[config.mk]
export PLATFORM = asap7
export DESIGN_NAME = bus_stim_sequencer_flat
export DESIGN_NICKNAME = d
export VERILOG_FILES = /design/src/rtl/bus_stim_pkg.sv /design/src/rtl/bus_stim_if.sv /design/src/rtl/bus_stim_table.sv /design/src/rtl/bus_stim_sequencer.sv /design/src/flat_wrapper.sv
export SDC_FILE = /design/constraint.sdc
export NUM_CORES = 1
export LEC_CHECK = 0
export ABC_AREA = 0
export BUFFER_PORTS_ARGS = -buffer_cell BUFx2_ASAP7_75t_R
export CAP_MARGIN = 15
export CORE_MARGIN = 1.2
export CORE_UTILIZATION = 31
export CORNER = TC
export CTS_BUF_LIST = BUFx2_ASAP7_75t_R
export CTS_CLUSTER_SIZE = 30
export DETAILED_ROUTE_END_ITERATION = 10
export GPL_TIMING_DRIVEN = 0
export PLACE_DENSITY = 0.51
export SYNTH_ARGS = -nofsm -noshare
export SYNTH_HDL_FRONTEND = slang
export SYNTH_HIERARCHICAL = 1
export SYNTH_MINIMUM_KEEP_SIZE = 0
export SYNTH_SLANG_ARGS = --single-unit
[constraint.sdc]
# times in ps, capacitances in fF
create_clock -name clk -period 795 [get_ports clk]
set_input_delay 0 -clock clk [delete_from_list [all_inputs] [get_ports clk]]
set_output_delay 0 -clock clk [all_outputs]
set_load 0.5 [all_outputs]
[src/rtl/bus_stim_pkg.sv]
// bus_stim_pkg: shared types and helpers for the bus stimulus sequencer.
//   seq_state_e : playback FSM states
//   beat_w()    : width of one stored beat {wr, addr}
package bus_stim_pkg;

    typedef enum logic [1:0] {IDLE, RUN, DONE} seq_state_e;

    function automatic int beat_w(input int addr_w);
        return addr_w + 1;
    endfunction

endpackage

[src/rtl/bus_stim_if.sv]
// bus_stim_if: en/wr/addr beat bus with ready backpressure.
//   en    : beat valid (master -> slave)
//   wr    : write (1) / read (0) (master -> slave)
//   addr  : beat address (master -> slave)
//   ready : slave accepts the current beat (slave -> master)
interface bus_stim_if #(
    parameter int ADDR_W = 6
) ();

    logic              en;
    logic              wr;
    logic [ADDR_W-1:0] addr;
    logic              ready;

    modport master (output en, wr, addr, input ready);
    modport slave  (input en, wr, addr, output ready);

endinterface

[src/rtl/bus_stim_table.sv]
// bus_stim_table: DEPTH x {wr, addr} register file holding the beat table.
//   clk, rst  : clock, synchronous active-high clear of every entry
//   we_i      : write strobe for entry wr_idx_i with wdata_i
//   rd_idx_i  : combinational read index, rdata_o is that entry
module bus_stim_table
    import bus_stim_pkg::*;
#(
    parameter  int ADDR_W = 6,
    parameter  int DEPTH  = 8,
    localparam int IDX_W  = $clog2(DEPTH),
    localparam int BW     = beat_w(ADDR_W)
) (
    input  logic             clk,
    input  logic             rst,
    input  logic             we_i,
    input  logic [IDX_W-1:0] wr_idx_i,
    input  logic [BW-1:0]    wdata_i,
    input  logic [IDX_W-1:0] rd_idx_i,
    output logic [BW-1:0]    rdata_o
);

    logic [BW-1:0] mem_q [DEPTH];

    // Per-entry decode: an index beyond DEPTH matches no entry and is dropped.
    always_ff @(posedge clk) begin
        for (int i = 0; i < DEPTH; i++) begin
            if (rst)
                mem_q[i] <= '0;
            else if (we_i && wr_idx_i == IDX_W'(i))
                mem_q[i] <= wdata_i;
        end
    end

    assign rdata_o = mem_q[rd_idx_i];

endmodule

[src/rtl/bus_stim_sequencer.sv]
// bus_stim_sequencer: plays a programmable table of {wr, addr} beats onto an en/wr/addr bus.
//   clk, rst         : clock, synchronous active-high reset
//   prog_we_i/idx/wr/addr : table write port, honoured only outside RUN
//   num_beats_i      : beats per pass (clamped to DEPTH), sampled on start
//   loop_en_i        : wrap to entry 0 after the last beat, sampled on start
//   start_i, stop_i  : launch playback from IDLE, abort playback
//   bus              : master side of the beat bus (en/wr/addr out, ready in)
//   busy_o, done_o   : high in RUN, one-cycle pulse at end of pass or abort
module bus_stim_sequencer
    import bus_stim_pkg::*;
#(
    parameter  int ADDR_W = 6,
    parameter  int DEPTH  = 8,
    localparam int IDX_W  = $clog2(DEPTH),
    localparam int CNT_W  = $clog2(DEPTH + 1)
) (
    input  logic              clk,
    input  logic              rst,
    input  logic              prog_we_i,
    input  logic [IDX_W-1:0]  prog_idx_i,
    input  logic              prog_wr_i,
    input  logic [ADDR_W-1:0] prog_addr_i,
    input  logic [CNT_W-1:0]  num_beats_i,
    input  logic              loop_en_i,
    input  logic              start_i,
    input  logic              stop_i,
    bus_stim_if.master        bus,
    output logic              busy_o,
    output logic              done_o
);

    seq_state_e        state_q, state_d;
    logic [IDX_W-1:0]  idx_q, idx_d;
    logic [CNT_W-1:0]  n_q, n_d;
    logic              loop_q, loop_d;
    logic              en_q, en_d, wr_q, wr_d, busy_q, busy_d, done_q, done_d;
    logic [ADDR_W-1:0] addr_q, addr_d;
    logic [ADDR_W:0]   rd_beat;
    logic              last;

    // Reads at idx_d so the registered outputs carry the beat for the coming cycle.
    bus_stim_table #(.ADDR_W(ADDR_W), .DEPTH(DEPTH)) u_table (
        .clk      (clk),
        .rst      (rst),
        .we_i     (prog_we_i && state_q != RUN),
        .wr_idx_i (prog_idx_i),
        .wdata_i  ({prog_wr_i, prog_addr_i}),
        .rd_idx_i (idx_d),
        .rdata_o  (rd_beat)
    );

    assign last = CNT_W'(idx_q) == n_q - CNT_W'(1);

    always_ff @(posedge clk) begin
        if (rst) begin
            state_q <= IDLE;
            idx_q   <= '0;
            n_q     <= '0;
            loop_q  <= 1'b0;
            en_q    <= 1'b0;
            wr_q    <= 1'b0;
            addr_q  <= '0;
            busy_q  <= 1'b0;
            done_q  <= 1'b0;
        end else begin
            state_q <= state_d;
            idx_q   <= idx_d;
            n_q     <= n_d;
            loop_q  <= loop_d;
            en_q    <= en_d;
            wr_q    <= wr_d;
            addr_q  <= addr_d;
            busy_q  <= busy_d;
            done_q  <= done_d;
        end
    end

    always_comb begin
        state_d = state_q;
        idx_d   = idx_q;
        n_d     = n_q;
        loop_d  = loop_q;
        case (state_q)
            IDLE: begin
                if (start_i) begin
                    state_d = (num_beats_i != '0) ? RUN : DONE;
                    n_d     = (num_beats_i > CNT_W'(DEPTH)) ? CNT_W'(DEPTH) : num_beats_i;
                    loop_d  = loop_en_i;
                    idx_d   = '0;
                end
            end
            RUN: begin
                // A beat accepted together with stop is simply the final beat.
                if (stop_i)
                    state_d = DONE;
                else if (bus.ready) begin
                    idx_d   = last ? '0 : idx_q + IDX_W'(1);
                    state_d = (last && !loop_q) ? DONE : RUN;
                end
            end
            default: begin
                state_d = IDLE;
                idx_d   = '0;
            end
        endcase
    end

    always_comb begin
        en_d   = state_d == RUN;
        busy_d = en_d;
        done_d = state_d == DONE;
        wr_d   = en_d ? rd_beat[ADDR_W] : 1'b0;
        addr_d = en_d ? rd_beat[ADDR_W-1:0] : '0;
    end

    assign bus.en   = en_q;
    assign bus.wr   = wr_q;
    assign bus.addr = addr_q;
    assign busy_o   = busy_q;
    assign done_o   = done_q;

endmodule

[src/flat_wrapper.sv]
// flat-port wrapper written by rule: the top's interface ports become plain ports
module bus_stim_sequencer_flat import bus_stim_pkg::*;
#(
    parameter  int ADDR_W = 6,
    parameter  int DEPTH  = 8,
    localparam int IDX_W  = $clog2(DEPTH),
    localparam int CNT_W  = $clog2(DEPTH + 1)
)
  (clk, rst, prog_we_i, prog_idx_i, prog_wr_i, prog_addr_i, num_beats_i, loop_en_i, start_i, stop_i, busy_o, done_o, bus_en, bus_wr, bus_addr, bus_ready);
  bus_stim_if #(.ADDR_W(ADDR_W)) bus_i ();
  input  logic clk;
  input  logic rst;
  input  logic prog_we_i;
  input  logic [IDX_W-1:0] prog_idx_i;
  input  logic prog_wr_i;
  input  logic [ADDR_W-1:0] prog_addr_i;
  input  logic [CNT_W-1:0] num_beats_i;
  input  logic loop_en_i;
  input  logic start_i;
  input  logic stop_i;
  output logic busy_o;
  output logic done_o;
  output wire logic [$bits(bus_i.en)-1:0] bus_en;
  output wire logic [$bits(bus_i.wr)-1:0] bus_wr;
  output wire logic [$bits(bus_i.addr)-1:0] bus_addr;
  input wire logic [$bits(bus_i.ready)-1:0] bus_ready;
  assign bus_en = bus_i.en;
  assign bus_wr = bus_i.wr;
  assign bus_addr = bus_i.addr;
  assign bus_i.ready = bus_ready;
  bus_stim_sequencer #(.ADDR_W(ADDR_W), .DEPTH(DEPTH)) u_core (.clk(clk), .rst(rst), .prog_we_i(prog_we_i), .prog_idx_i(prog_idx_i), .prog_wr_i(prog_wr_i), .prog_addr_i(prog_addr_i), .num_beats_i(num_beats_i), .loop_en_i(loop_en_i), .start_i(start_i), .stop_i(stop_i), .bus(bus_i), .busy_o(busy_o), .done_o(done_o));
endmodule
==> results.md, run 1 <==
Finish:
- The final-stage net count is approximately 520.
- The fraction of layout instances using a drive strength above 1 is between 40% and 50%.
- After routing the design area is ~67 um2.
- 0 antenna diodes ended up in the layout.
- The area growth from synthesis to layout is 18.5%.

Power and ir drop:
- The static leakage is 67.6 nW.
- IR analysis of the VDD net gives a maximum drop of 0.000754 V.
- The total power of the final layout is 0.210 mW.
- The cell area power density is 3150 nW/um2.

Detailed routing:
- For this run, design rule violations remaining after detail routing come to 0.
- The detailed router finished its first iteration with 91 violations.
- The total wire length after detailed routing is 1260 um.
- The post-detailed-route wirelength per cell is between 2 and 2.5 um.
- The first TritonRoute pass finished after 4 iterations.
- For this block, the via count after detailed routing is 4000.
- The remaining antenna violation count after routing is 0.
- The mean number of vias per cell is ~6.6.

Global routing:
- In this run the most used layer during global routing was M2.
- Global routing used 15.1% of the available M2 tracks.
- The aggregate global routing overflow is 0.
- The first global-routing pass estimated approximately 1900 um of wire.
- The via count of the first global-routing pass is 3580.
- Entering global routing, the biggest net connects 13 pins.
- The fraction of M3 tracks used by global routing is between 10% and 20%.
- The total routing usage reported by global routing is 6.21%.
- In the global route stage, M4 resource usage came out at about 1.5%.

Setup path:
- The type of destination of the critical path is a register.
- For this run, the slowest stage of the critical path takes just under 80 ps.
- The dominant cell type by count on the critical path is NAND2x1_ASAP7_75t_R.
- The type of the worst setup path is reg -> reg.
- The worst setup path is launched from a register.
- The startpoint identified for the worst register-to-register timing path is u_core/n_q[0].
- The slowest stage of the critical path belongs to the cell DFFHQNx1_ASAP7_75t_R.
- At the worst endpoint, the arrival time is approximately 470 ps.
- In this run the worst path has a maximum fanout of 10.
- The required arrival time at the worst endpoint is between 800 and 900 ps.
- The critical path startpoint is u_core/n_q[0].
- Traced cell by cell, the critical path runs through NAND2x1, XNOR2x2, AO211x2, AO21x1, AOI21x1, BUFx6f, BUFx3, NAND2x1, OA211x2, OR4x1, OA21x2.
- The setup slack of the most critical reg-to-reg path is just under 400 ps.

Timing:
- Setup repair after global routing left no endpoint under its margin.
- The maximum clock rate is around 2.5 GHz.
- For the pin with the worst max-slew slack, the measured transition is ~64 ps.
- The shortest clock period the worst path allows after layout is just over 400 ps.
- The share of the clock period used by the worst path is 50.8%.
- In the final timing run, aggregate negative setup slack is 0 ps.
- The max-slew violation total from the final report came to 0.
- The final hold violation count is 0.
- Clock skew on the completed layout was measured at slightly below 7 ps.
- The final number of setup-violating endpoints is 0.
- The worst slew slack as a fraction of its limit is 79.9%.

Outcome:
- The flow ran to the end, and the final reports show no timing, DRC or antenna violations.

Yosys:
- The most common flop cell mapped by yosys is DFFHQNx1_ASAP7_75t_R.
- After synthesis, the largest area contributor takes up ~38% of total cell area.
- The post-synthesis net count is 426.
- The number of synthesized register bits is 73.
- Sequential cells were found to cover a little under two fifths of the synthesized design area.
- After synthesis, the mean cell area works out to roughly 0.14 um2.
- The library cell with the highest instance count after synthesis is DFFHQNx1_ASAP7_75t_R.
- During synthesis, Yosys emitted a total of 34 warnings.
- Ranked by instance count, the synthesized netlist is headed by 73 x DFFHQNx1_ASAP7_75t_R, 49 x INVx1_ASAP7_75t_R, 39 x OA21x2_ASAP7_75t_R.
- The post-synthesis instance total is 405.
- Synthesis instantiated 34 different standard cells from the library.
- By area the synthesized netlist is led by DFFHQNx1_ASAP7_75t_R 38%, NOR3x1_ASAP7_75t_R 8.3%, OA21x2_ASAP7_75t_R 7.1%.
- Counting flops with an async set or reset pin after synthesis yields a share of 0%.
- DFFHQNx1_ASAP7_75t_R takes more of the synthesized area than any other cell.
- The post-synthesis instance area is about 56 um2.

Placed design:
- The placer's final routability congestion estimate is around 0.55.
- The wire-length estimate of the detail-placed layout is 884 um.
- During placement, the flow inserted port buffers numbering 29.
- Once placement finished, the instance area stood at 61.1 um2.

Floorplan:
- The die footprint is 251 um2.
- The initial utilization of the core area, before any placement, comes to 31.7%.
- From bottom edge to top edge, the die measures approximately 16 um.
- The number of top-level pins is 31.
- The core region is 177 um2.
- The number of core rows is between 40 and 50.
- The floorplan step set the die width to about 16 um.

Clock network:
- The CTS tree is built.
- The number of gates resized after CTS is 0.
- Counting along the longest clock path gives a buffer depth of 2.
- The tree built by TritonCTS fans out to 73 sinks.
- Counting the buffers created by CTS gives 9.
- The clock slew at the register clock pins of the worst setup and hold paths is a little under 40 ps.
- For the worst-skew pair, the clock arrives at the later sink with an insertion delay of 67 ps.
- The H-tree level count is 3.
- The root buffer cell is BUFx2_ASAP7_75t_R.

Hold path:
- The class of the worst hold path is in -> reg.
- The beginning of the worst hold path is prog_addr_i[4].

Job:
- The total of max-cap violations is 0.
[logic make-up (layout without fill, tap and decap cells)]
logic type | Yosys count | count (layout) | synth area share, %
DFF | 73 | 73 | 37.9
xor gates and xnor gates | 2 | 2 | 0.597
AOI/OAI and AO/OA | 143 | 143 | 27.8
buffers and inverters | 80 | 183 | 11.2
and+or+nand+nor | 107 | 107 | 22.5
[power breakdown]
part / internal (mW) / total [mW] / switching (mW)
logic: 0.0176 / 0.0365 / 0.0189
clock network: 0.0166 / 0.0572 / 0.0406
registers: 0.113 / 0.116 / 0.00319
[metal layers]
| layer | share of wire, % | routed length [um] |
|---|---|---|
| M6 | 0 | 0 |
| M4 | 6.5 | 82 |
| M7 | 0 | 0 |
| M5 | 3.2 | 40 |
| M2 | 44 | 558 |
| M3 | 46 | 581 |
[flip-flops by register name, indices dropped and copies added (netlist names)]
register / count
u_core/done_o: 1
u_core/bus.addr: 6
u_core/idx_q: 3
u_core/u_table/mem_q: 56
u_core/loop_q: 1
u_core/n_q: 4
u_core/busy_o: 1
u_core/bus.wr: 1
[worst paths after layout]
kind                                              endpoint  depth (start not counted)
worst max-delay path                    u_core/bus.addr[3]                         11
worst min-delay path            u_core/u_table/mem_q[7][4]                          4
worst max register to register          u_core/bus.addr[3]                         11
worst min register to register  u_core/u_table/mem_q[2][6]                          2
[per-stage QoR]
stage          util (%)  std cells  setup WS [ps]  hold slack [ps]
2_1_floorplan         -        405            427            -4.67
3_3_place_gp       34.5        532            401             30.5
3_5_place_dp       34.5        532            399             28.9
4_1_cts            37.5        604            395            0.400
5_1_grt            37.6        606            384             1.23
6_report           37.6        606            391             5.84
[worst max-delay path, delay by kind of cell (launching register included)]
kind,cells,cell delay [ps]
buffers and inverters,2,63
flip-flops,1,77
XOR/XNOR,1,39
AND/OR/NAND/NOR,3,79
AO/OA/AOI/OAI,5,142
[final cells by class]
type	instances	area [um2]
Buffer	28	3.91
Clock buffer	11	0.802
Clock inverter	5	0.408
Fill cell	890	111
Inverter	52	2.36
Multi-Input combinational cell	252	28.6
Sequential cell	73	21.3
Tap cell	98	2.86
Timing Repair Buffer	87	6.34
[cells in the final DEF (no fill, tap or decap), types with 2 or more instances in the layout]
| master | synthesis | final |
|---|---|---|
| AO21x1_ASAP7_75t_R | 19 | 19 |
| AOI211x1_ASAP7_75t_R | 2 | 2 |
| AND3x1_ASAP7_75t_R | 6 | 6 |
| NOR3x1_ASAP7_75t_R | 29 | 29 |
| AND5x2_ASAP7_75t_R | 4 | 4 |
| INVx3_ASAP7_75t_R | 1 | 2 |
| OAI21x1_ASAP7_75t_R | 31 | 31 |
| BUFx2_ASAP7_75t_R | 7 | 105 |
| BUFx12f_ASAP7_75t_R | 6 | 6 |
| INVx1_ASAP7_75t_R | 49 | 49 |
| AOI21x1_ASAP7_75t_R | 3 | 3 |
| OR4x1_ASAP7_75t_R | 10 | 10 |
| DFFHQNx1_ASAP7_75t_R | 73 | 73 |
| BUFx3_ASAP7_75t_R | 5 | 5 |
| NAND2x1_ASAP7_75t_R | 32 | 32 |
| INVx2_ASAP7_75t_R | 1 | 3 |
| OA21x2_ASAP7_75t_R | 39 | 39 |
| OR5x1_ASAP7_75t_R | 4 | 4 |
| OA211x2_ASAP7_75t_R | 34 | 34 |
| AND4x1_ASAP7_75t_R | 2 | 2 |
| OR3x1_ASAP7_75t_R | 2 | 2 |
| AND2x2_ASAP7_75t_R | 6 | 6 |
| NOR2x1_ASAP7_75t_R | 5 | 5 |
| BUFx6f_ASAP7_75t_R | 8 | 8 |
| OR2x2_ASAP7_75t_R | 6 | 6 |
| AO21x2_ASAP7_75t_R | 13 | 13 |
[repair_timing]
action | 4_1_cts | 5_1_grt
hold endpoints to repair | 73 | 6
hold buffers | 56 | 2
setup buffers | 0 | 0
(Power assumes the default switching activity.)
==> inputs of run 2 (changes only) <==
==> constraint.sdc (replaced) <==
# times in ps, capacitances in fF
create_clock -name clk -period 395 [get_ports clk]
set_input_delay 0 -clock clk [delete_from_list [all_inputs] [get_ports clk]]
set_output_delay 0 -clock clk [all_outputs]
set_load 0.5 [all_outputs]
==> run 2 against run 1 <==
Against the previous run: global-route usage stayed put; clock power grew 100%; sequential share of layout area is 0.20 points lower; clock-buffer cell count unchanged; register-to-register slack lost 380 ps; die area unchanged; first-iteration DRC count down 1.1%; design area grew 0.61%; setup slack got worse by 380 ps; core utilization up 0.23 points; critical path type unchanged; critical endpoint is now u_core/bus.addr[0]; largest power group unchanged.
==> results.md, run 2 (synthesized netlist as in run 1, its figures left out) <==
Clock network:
- The count of clock tree sinks is 73 (unchanged).
- The clock slew at the register clock pins of the worst setup and hold paths is 39 ps (about the same).
- The CTS tree is built.
- The latest clock arrival within the worst-skew pair is 67 ps (about the same).
- The number of buffers created by CTS is 9 (unchanged).
- The root buffer cell is BUFx2_ASAP7_75t_R.
- The number of buffers on the longest clock path came to 2 (unchanged).
- The H-tree level count is 3 (unchanged).

Floorplan:
- The initial core utilization is 31.7% (unchanged).
- The number of core rows came to 49 (unchanged).
- The die footprint is 251 um2 (unchanged).
- The core outline area is 177 um2 (unchanged).
- The vertical die dimension is 15.9 um (unchanged).
- The die width came to 15.9 um (unchanged).
- The number of top-level pins was 31 (unchanged).

Detailed routing:
- The post-detailed-route wirelength per cell is 2.07 um (-0.57%).
- The violation count after the first detailed-route iteration was 90 (-1.1%).
- The routed wire length on M4 was 83 um (+1.2%).
- The M2 routed wirelength after detailed routing is 550 um (-1.4%).
- The number of detailed-route iterations in the first pass is 4 (unchanged).
- The DRC violation count after routing is 0 (unchanged).
- The overall via count from detail_route is 4009 (+0.22%).
- The total wire length after detailed routing is 1260 um (about the same).
- The mean number of vias per cell was 6.58 (-0.27%).
- The amount of wire on M3 after detailed routing is 588 um (+1.2%).
- The remaining antenna violation count after routing is 0 (unchanged).

Setup path:
- The most critical setup path has its startpoint at u_core/n_q[1].
- The biggest fanout along the worst timing path is 10 (unchanged).
- The arrival time reported for the critical path endpoint was 448 ps (-23 ps).
- The worst setup path is captured at a register.
- The worst setup path is launched from a register.
- The launch point of the worst reg-to-reg path is u_core/n_q[1].
- The type of the worst setup path is reg -> reg.
- The required arrival time at the worst endpoint came to 462 ps (-400 ps).

Global routing:
- The pin count of the biggest net entering global routing is 13 (unchanged).
- The global-route wire length before repair is 1900 um (unchanged).
- The via count of the first global-routing pass was 3579 (-0.028%).
- The total routing usage reported by global routing is 6.21% (unchanged).
- The aggregate global routing overflow is 0 (unchanged).

Placed design:
- The post-detailed-placement half-perimeter wirelength is 884 um (unchanged).
- The placer's final routability congestion estimate is 0.553 (unchanged).
- The port buffer count is 29 (unchanged).
- The total cell area at the placement stage is 61.1 um2 (unchanged).

Timing:
- The worst slew slack as a fraction of its limit was 79.8% (about the same).
- The actual slew at the worst max-slew pin is 64.5 ps (+0.167 ps).
- Setup repair after global routing left no endpoint under its margin.
- The shortest clock period the worst path allows after layout is 381 ps (-23.2 ps).
- The max-slew violation total from the final report came to 0 (unchanged).
- The share of the clock period used by the worst path is 96.4% (+46 points).
- The final hold violation count is 0 (unchanged).
- The final number of setup-violating endpoints is 0 (unchanged).
- The worst clock skew was 6.61 ps (-0.189 ps).
- The maximum clock rate is 2.63 GHz (+6.1%).

Finish:
- Leaving out fill and tap cells, the most frequent cell in the layout is BUFx2_ASAP7_75t_R.
- The area taken by multi-input logic gates was 28.6 um2 (unchanged).
- Relative to the synthesized area, the layout overhead comes to 19.3%.
- The final design instance area without fill came to 67.0 um2 (+0.61%).
- The area occupied by registers came to 21.3 um2 (unchanged).
- The fraction of layout instances using a drive strength above 1 is 47.2% (+0.31 points).
- The flip-flop count of the largest register, all copies and words added is 56 (unchanged).
- In the layout the commonest cells are 105 x BUFx2_ASAP7_75t_R, 73 x DFFHQNx1_ASAP7_75t_R, 49 x INVx1_ASAP7_75t_R.
- The final antenna diode count is 0 (unchanged).
- Ranked by flip-flop count, first place goes to u_core/u_table/mem_q.
- The final-stage net count came to 527 (+0.57%).
- The fill cell total of the finished layout is 889 (-0.11%).

Power and ir drop:
- The total power of the final layout is 0.424 mW (+100%).
- The maximum VDD drop was 0.00153 V (+100%).
- The static leakage came to 68.6 nW (+1.4%).
- The cell area power density is 6330 nW/um2 (+100%).

Hold path:
- In this run the most critical hold path is launched from prog_addr_i[4].
- The class of the worst hold path is in -> reg.

Outcome:
- The run finished with clean final reports.

Job:
- The total of max-cap violations is 0 (unchanged).
[run 2: changes by cell type in the layout (fill, tap and decap cells not counted), sizes merged]
| cell | delta |
|---|---|
| BUF | +3 |
[run 2: critical path: stages (launching register included)]
cell and delay, ps:
DFFHQNx1_ASAP7_75t_R 74, NAND2x1_ASAP7_75t_R 29, XNOR2x2_ASAP7_75t_R 39, AO211x2_ASAP7_75t_R 32
AO21x1_ASAP7_75t_R 30, AOI21x1_ASAP7_75t_R 20, BUFx6f_ASAP7_75t_R 24, BUFx6f_ASAP7_75t_R 23
NAND2x1_ASAP7_75t_R 10, OA211x2_ASAP7_75t_R 37, OR4x1_ASAP7_75t_R 40, OA21x2_ASAP7_75t_R 21
[run 2: final cells by class]
cell class                      instances  share of cell area (%)
Buffer                                 28                    5.97
Multi-Input combinational cell        252                    42.7
Clock buffer                           11                    1.20
Inverter                               52                    3.53
Clock inverter                          5                   0.610
Timing Repair Buffer                   90                    9.95
Sequential cell                        73                    31.8
Tap cell                               98                    4.27
[run 2: power breakdown]
| group | leakage, nW | internal, mW | switching [mW] |
|---|---|---|---|
| Sequential | 16.1 | 0.227 | 0.00623 |
| Clock | 1.21 | 0.0335 | 0.0819 |
| Combinational | 51.3 | 0.0366 | 0.0384 |
| Total | 68.6 | 0.297 | 0.127 |
[run 2: layer usage]
metal | track usage [%] | share of wire, %
M3 | 11.4 | 47
M2 | 15.1 | 44
M5 | 2.29 | 3.1
M6 | 0 | 0
M7 | 0 | 0
M4 | 1.49 | 6.6
[run 2: what timing repair did]
item | CTS | global route
setup endpoints to repair | 7 | 7
setup buffers | 1 | 2
cloned | 0 | 0
hold buffers | 56 | 2
endpoints found under the hold margin | 73 | 6
pin swaps | 0 | 1
gates resized for setup | 0 | 3
[run 2: path summary, 6_finish.rpt]
kind / cells past startpoint / slack, ps / to
worst max register to register: 11 / 14 / u_core/bus.addr[0]
worst max-delay path: 11 / 14 / u_core/bus.addr[0]
worst min register to register: 2 / 64 / u_core/u_table/mem_q[2][6]
worst min-delay path: 4 / 5 / u_core/u_table/mem_q[7][4]
[run 2: stage by stage]
step           hold slack (ps)  setup TNS, ps  util (%)  setup WS, ps  cells
2_1_floorplan            -4.67              0         -          26.9    405
3_3_place_gp              30.5              0      34.5          1.09    532
3_5_place_dp              28.9         -0.935      34.5        -0.746    532
4_1_cts                  0.400              0      37.5         0.857    605
5_1_grt                   1.23              0      37.8          4.51    609
6_report                  5.08              0      37.8          14.2    609
==> inputs of run 3 (changes only) <==
--- a/config.mk
+++ b/config.mk
@@ -16,6 +16,7 @@
 export DETAILED_ROUTE_END_ITERATION = 10
 export GPL_TIMING_DRIVEN = 0
 export PLACE_DENSITY = 0.51
+export SLEW_MARGIN = 20
 export SYNTH_ARGS = -nofsm -noshare
 export SYNTH_HDL_FRONTEND = slang
 export SYNTH_HIERARCHICAL = 1
==> constraint.sdc (replaced) <==
# times in ps, capacitances in fF
create_clock -name clk -period 395 [get_ports clk]
set_input_delay 39.5 -clock clk [delete_from_list [all_inputs] [get_ports clk]]
set_output_delay 39.5 -clock clk [all_outputs]
set_load 0.5 [all_outputs]
==> run 3 against run 2 <==
Against the previous run: non-clock buffer count fell by 48; largest cell class unchanged; fmax fell by 0.39%; first-iteration DRC count fell by 28%; sequential share of layout area rose by 1.8 points; critical endpoint is now u_core/bus.wr; wire length fell by 5.9%; clock-buffer cell count did not move; design area fell by 5.2%.
==> results.md, run 3 (synthesized netlist as in run 1, its figures left out) <==
Timing:
- The max-slew violation total from the final report is 0 (unchanged).
- The maximum clock rate came to 2.62 GHz (-0.39%).
- The share of the clock period used by the worst path is 96.8% (+0.37 points).
- The total negative slack for setup checks is 0 ps (unchanged).
- The least setup slack across all paths after layout is 12.7 ps (-1.48 ps).
- Setup repair after global routing left no endpoint under its margin.
- The smallest hold slack is 6.16 ps (+1.08 ps).
- The actual slew at the worst max-slew pin was 62.1 ps (-2.39 ps).
- The worst clock skew is 6.86 ps (+0.246 ps).
- The worst slew slack as a fraction of its limit is 80.6% (+0.75 points).
- The final hold violation count is 0 (unchanged).
- The shortest clock period the worst path allows after layout came to 382 ps (+1.48 ps).
- The final number of setup-violating endpoints is 0 (unchanged).

Finish:
- The flip-flop count of the largest register, all copies and words added is 56 (unchanged).
- The layout overhead on the synthesized area is 13.0%.
- The commonest non-fill, non-tap cell in the layout is DFFHQNx1_ASAP7_75t_R.
- The area occupied by registers was 21.3 um2 (unchanged).
- The area taken by multi-input logic gates is 28.6 um2 (unchanged).
- The fill cell total of the finished layout is 872 (-1.9%).
- The fraction of layout instances using a drive strength above 1 is 41.7% (-5.5 points).
- The final-stage net count came to 479 (-9.1%).
- The largest register by flop count is u_core/u_table/mem_q.
- The final antenna diode count is 0 (unchanged).
- The library cells used most frequently in the layout, excluding fill and tap cells, are 73 x DFFHQNx1_ASAP7_75t_R, 57 x BUFx2_ASAP7_75t_R, 49 x INVx1_ASAP7_75t_R.

Clock network:
- The H-tree level count came to 3 (unchanged).
- The clock slew at the register clock pins of the worst setup and hold paths is 40 ps (about the same).
- The number of buffers created by CTS is 9 (unchanged).
- TritonCTS built the clock tree.
- The latest clock arrival within the worst-skew pair is 67 ps (about the same).
- The root buffer cell is BUFx2_ASAP7_75t_R.
- The count of clock tree sinks is 73 (unchanged).
- The number of buffers on the longest clock path is 2 (unchanged).

Hold path:
- The class of the worst hold path is in -> reg.

Global routing:
- The aggregate global routing overflow came to 0 (unchanged).
- The via count of the first global-routing pass is 3353 (-6.3%).
- The global-route wire length before repair is 1790 um (-5.5%).
- The total routing usage reported by global routing is 5.87% (-0.34 points).
- The pin count of the biggest net entering global routing is 13 (unchanged).

Detailed routing:
- The violation count after the first detailed-route iteration was 65 (-28%).
- The uppermost signal routing layer after detailed routing is M5.
- The mean number of vias per cell is 6.65 (+1.0%).
- The amount of wire on M3 after detailed routing was 529 um (-10%).
- The remaining antenna violation count after routing came to 0 (unchanged).
- The total wire length after detailed routing is 1190 um (-5.9%).
- The number of detailed-route iterations in the first pass is 4 (unchanged).
- The routed wire length on M4 is 79 um (-4.8%).
- The overall via count from detail_route was 3730 (-7.0%).
- The post-detailed-route wirelength per cell came to 2.11 um (+2.1%).
- The M2 routed wirelength after detailed routing is 535 um (-2.7%).
- The DRC violation count after routing is 0 (unchanged).

Power and ir drop:
- The total power of the final layout is 0.415 mW (-2.0%).
- The static leakage is 64.6 nW (-5.9%).
- The maximum VDD drop is 0.00145 V (-5.1%).
- The cell area power density came to 6550 nW/um2 (+3.4%).

Setup path:
- The arrival time reported for the critical path endpoint is 449 ps (about the same).
- The largest individual stage delay along the critical path comes from the cell DFFHQNx1_ASAP7_75t_R.
- The number of buffers and inverters on the critical path came to 2 (unchanged).
- The required arrival time at the worst endpoint is 461 ps (about the same).
- The worst setup path is of the reg -> reg kind.
- The largest incremental delay on the critical path is 73 ps (about the same).
- The worst setup path is captured at a register.
- The critical path goes through NAND2x1, XNOR2x2, AO211x2, AO21x1, AOI21x1, BUFx6f, BUFx6f, NAND2x1, OA211x2, OR4x1, OA21x2.
- The startpoint type of the worst setup path is a register.
- The family of cells with the greatest summed delay on the critical path is compound AO/OA/AOI/OAI gates.
- The setup slack of the most critical reg-to-reg path is 13 ps (about the same).
- The biggest fanout along the worst timing path is 10 (unchanged).

Job:
- The total of max-cap violations was 0 (unchanged).

Outcome:
- The run finished with clean final reports.

Floorplan:
- The vertical die dimension is 15.9 um (unchanged).
- The die width is 15.9 um (unchanged).
- The number of core rows came to 49 (unchanged).
- The core outline area is 177 um2 (unchanged).
- The initial core utilization came to 31.7% (unchanged).
- The die footprint is 251 um2 (unchanged).
- The number of top-level pins was 31 (unchanged).

Placed design:
- The post-detailed-placement half-perimeter wirelength is 884 um (unchanged).
- The pre-CTS setup slack is -0.746 ps (unchanged).
- The port buffer count came to 29 (unchanged).
- The placer's final routability congestion estimate is 0.553 (unchanged).
[run 3: changes by cell type in the layout (fill, tap and decap cells not counted)]
cell,before,now
BUFx2_ASAP7_75t_R,105,57
[run 3: per-stage QoR]
step	utilization, %	instance area, um2	cells
finish	35.8	63.5	561
global route	35.8	63.5	561
CTS	35.4	62.7	553
detailed placement	34.5	61.1	532
global placement	34.5	61.1	532
floorplan	-	56.1	405
[run 3: what timing repair did]
item	in CTS	in global routing
endpoints found under the setup margin	7	7
hold buffers	4	6
hold endpoints to repair	6	18
gates resized for setup	0	3
pin swaps	0	1
setup buffers	1	2
gates cloned	0	0
[run 3: final timing paths]
check	from	endpoint	cells after the start
worst max-delay path	u_core/n_q[1]	u_core/bus.wr	11
worst min-delay path	prog_addr_i[3]	u_core/u_table/mem_q[2][3]	2
worst max register to register	u_core/n_q[1]	u_core/bus.wr	11
worst min register to register	u_core/u_table/mem_q[2][6]	u_core/u_table/mem_q[2][6]	2
[run 3: where the power goes]
group	switching, mW	internal (mW)
Sequential	0.00623	0.227
Clock	0.0810	0.0335
Combinational	0.0360	0.0312
[run 3: area by class of cell]
| class | instances | share of cell area [%] |
|---|---|---|
| buffer | 28 | 6.30 |
| tap | 98 | 4.50 |
| multi-input combinational | 252 | 45.0 |
| timing repair buffer | 42 | 4.99 |
| clock buffer | 11 | 1.26 |
| inverter | 52 | 3.72 |
| sequential | 73 | 33.5 |
| clock inverter | 5 | 0.643 |
[run 3: layer usage]
metal | vias up | track usage (%)
M3 | 158 | 10.5
M1 | 1513 | -
M5 | 0 | 2.34
M7 | - | 0
M6 | 0 | 0
M2 | 2029 | 14.5
M4 | 30 | 1.43
[run 3: worst register-to-register path: stages, from the launching register on]
cell and delay, ps:
DFFHQNx1_ASAP7_75t_R 73, NAND2x1_ASAP7_75t_R 29, XNOR2x2_ASAP7_75t_R 39, AO211x2_ASAP7_75t_R 32
AO21x1_ASAP7_75t_R 31, AOI21x1_ASAP7_75t_R 21, BUFx6f_ASAP7_75t_R 25, BUFx6f_ASAP7_75t_R 24
NAND2x1_ASAP7_75t_R 13, OA211x2_ASAP7_75t_R 37, OR4x1_ASAP7_75t_R 39, OA21x2_ASAP7_75t_R 21
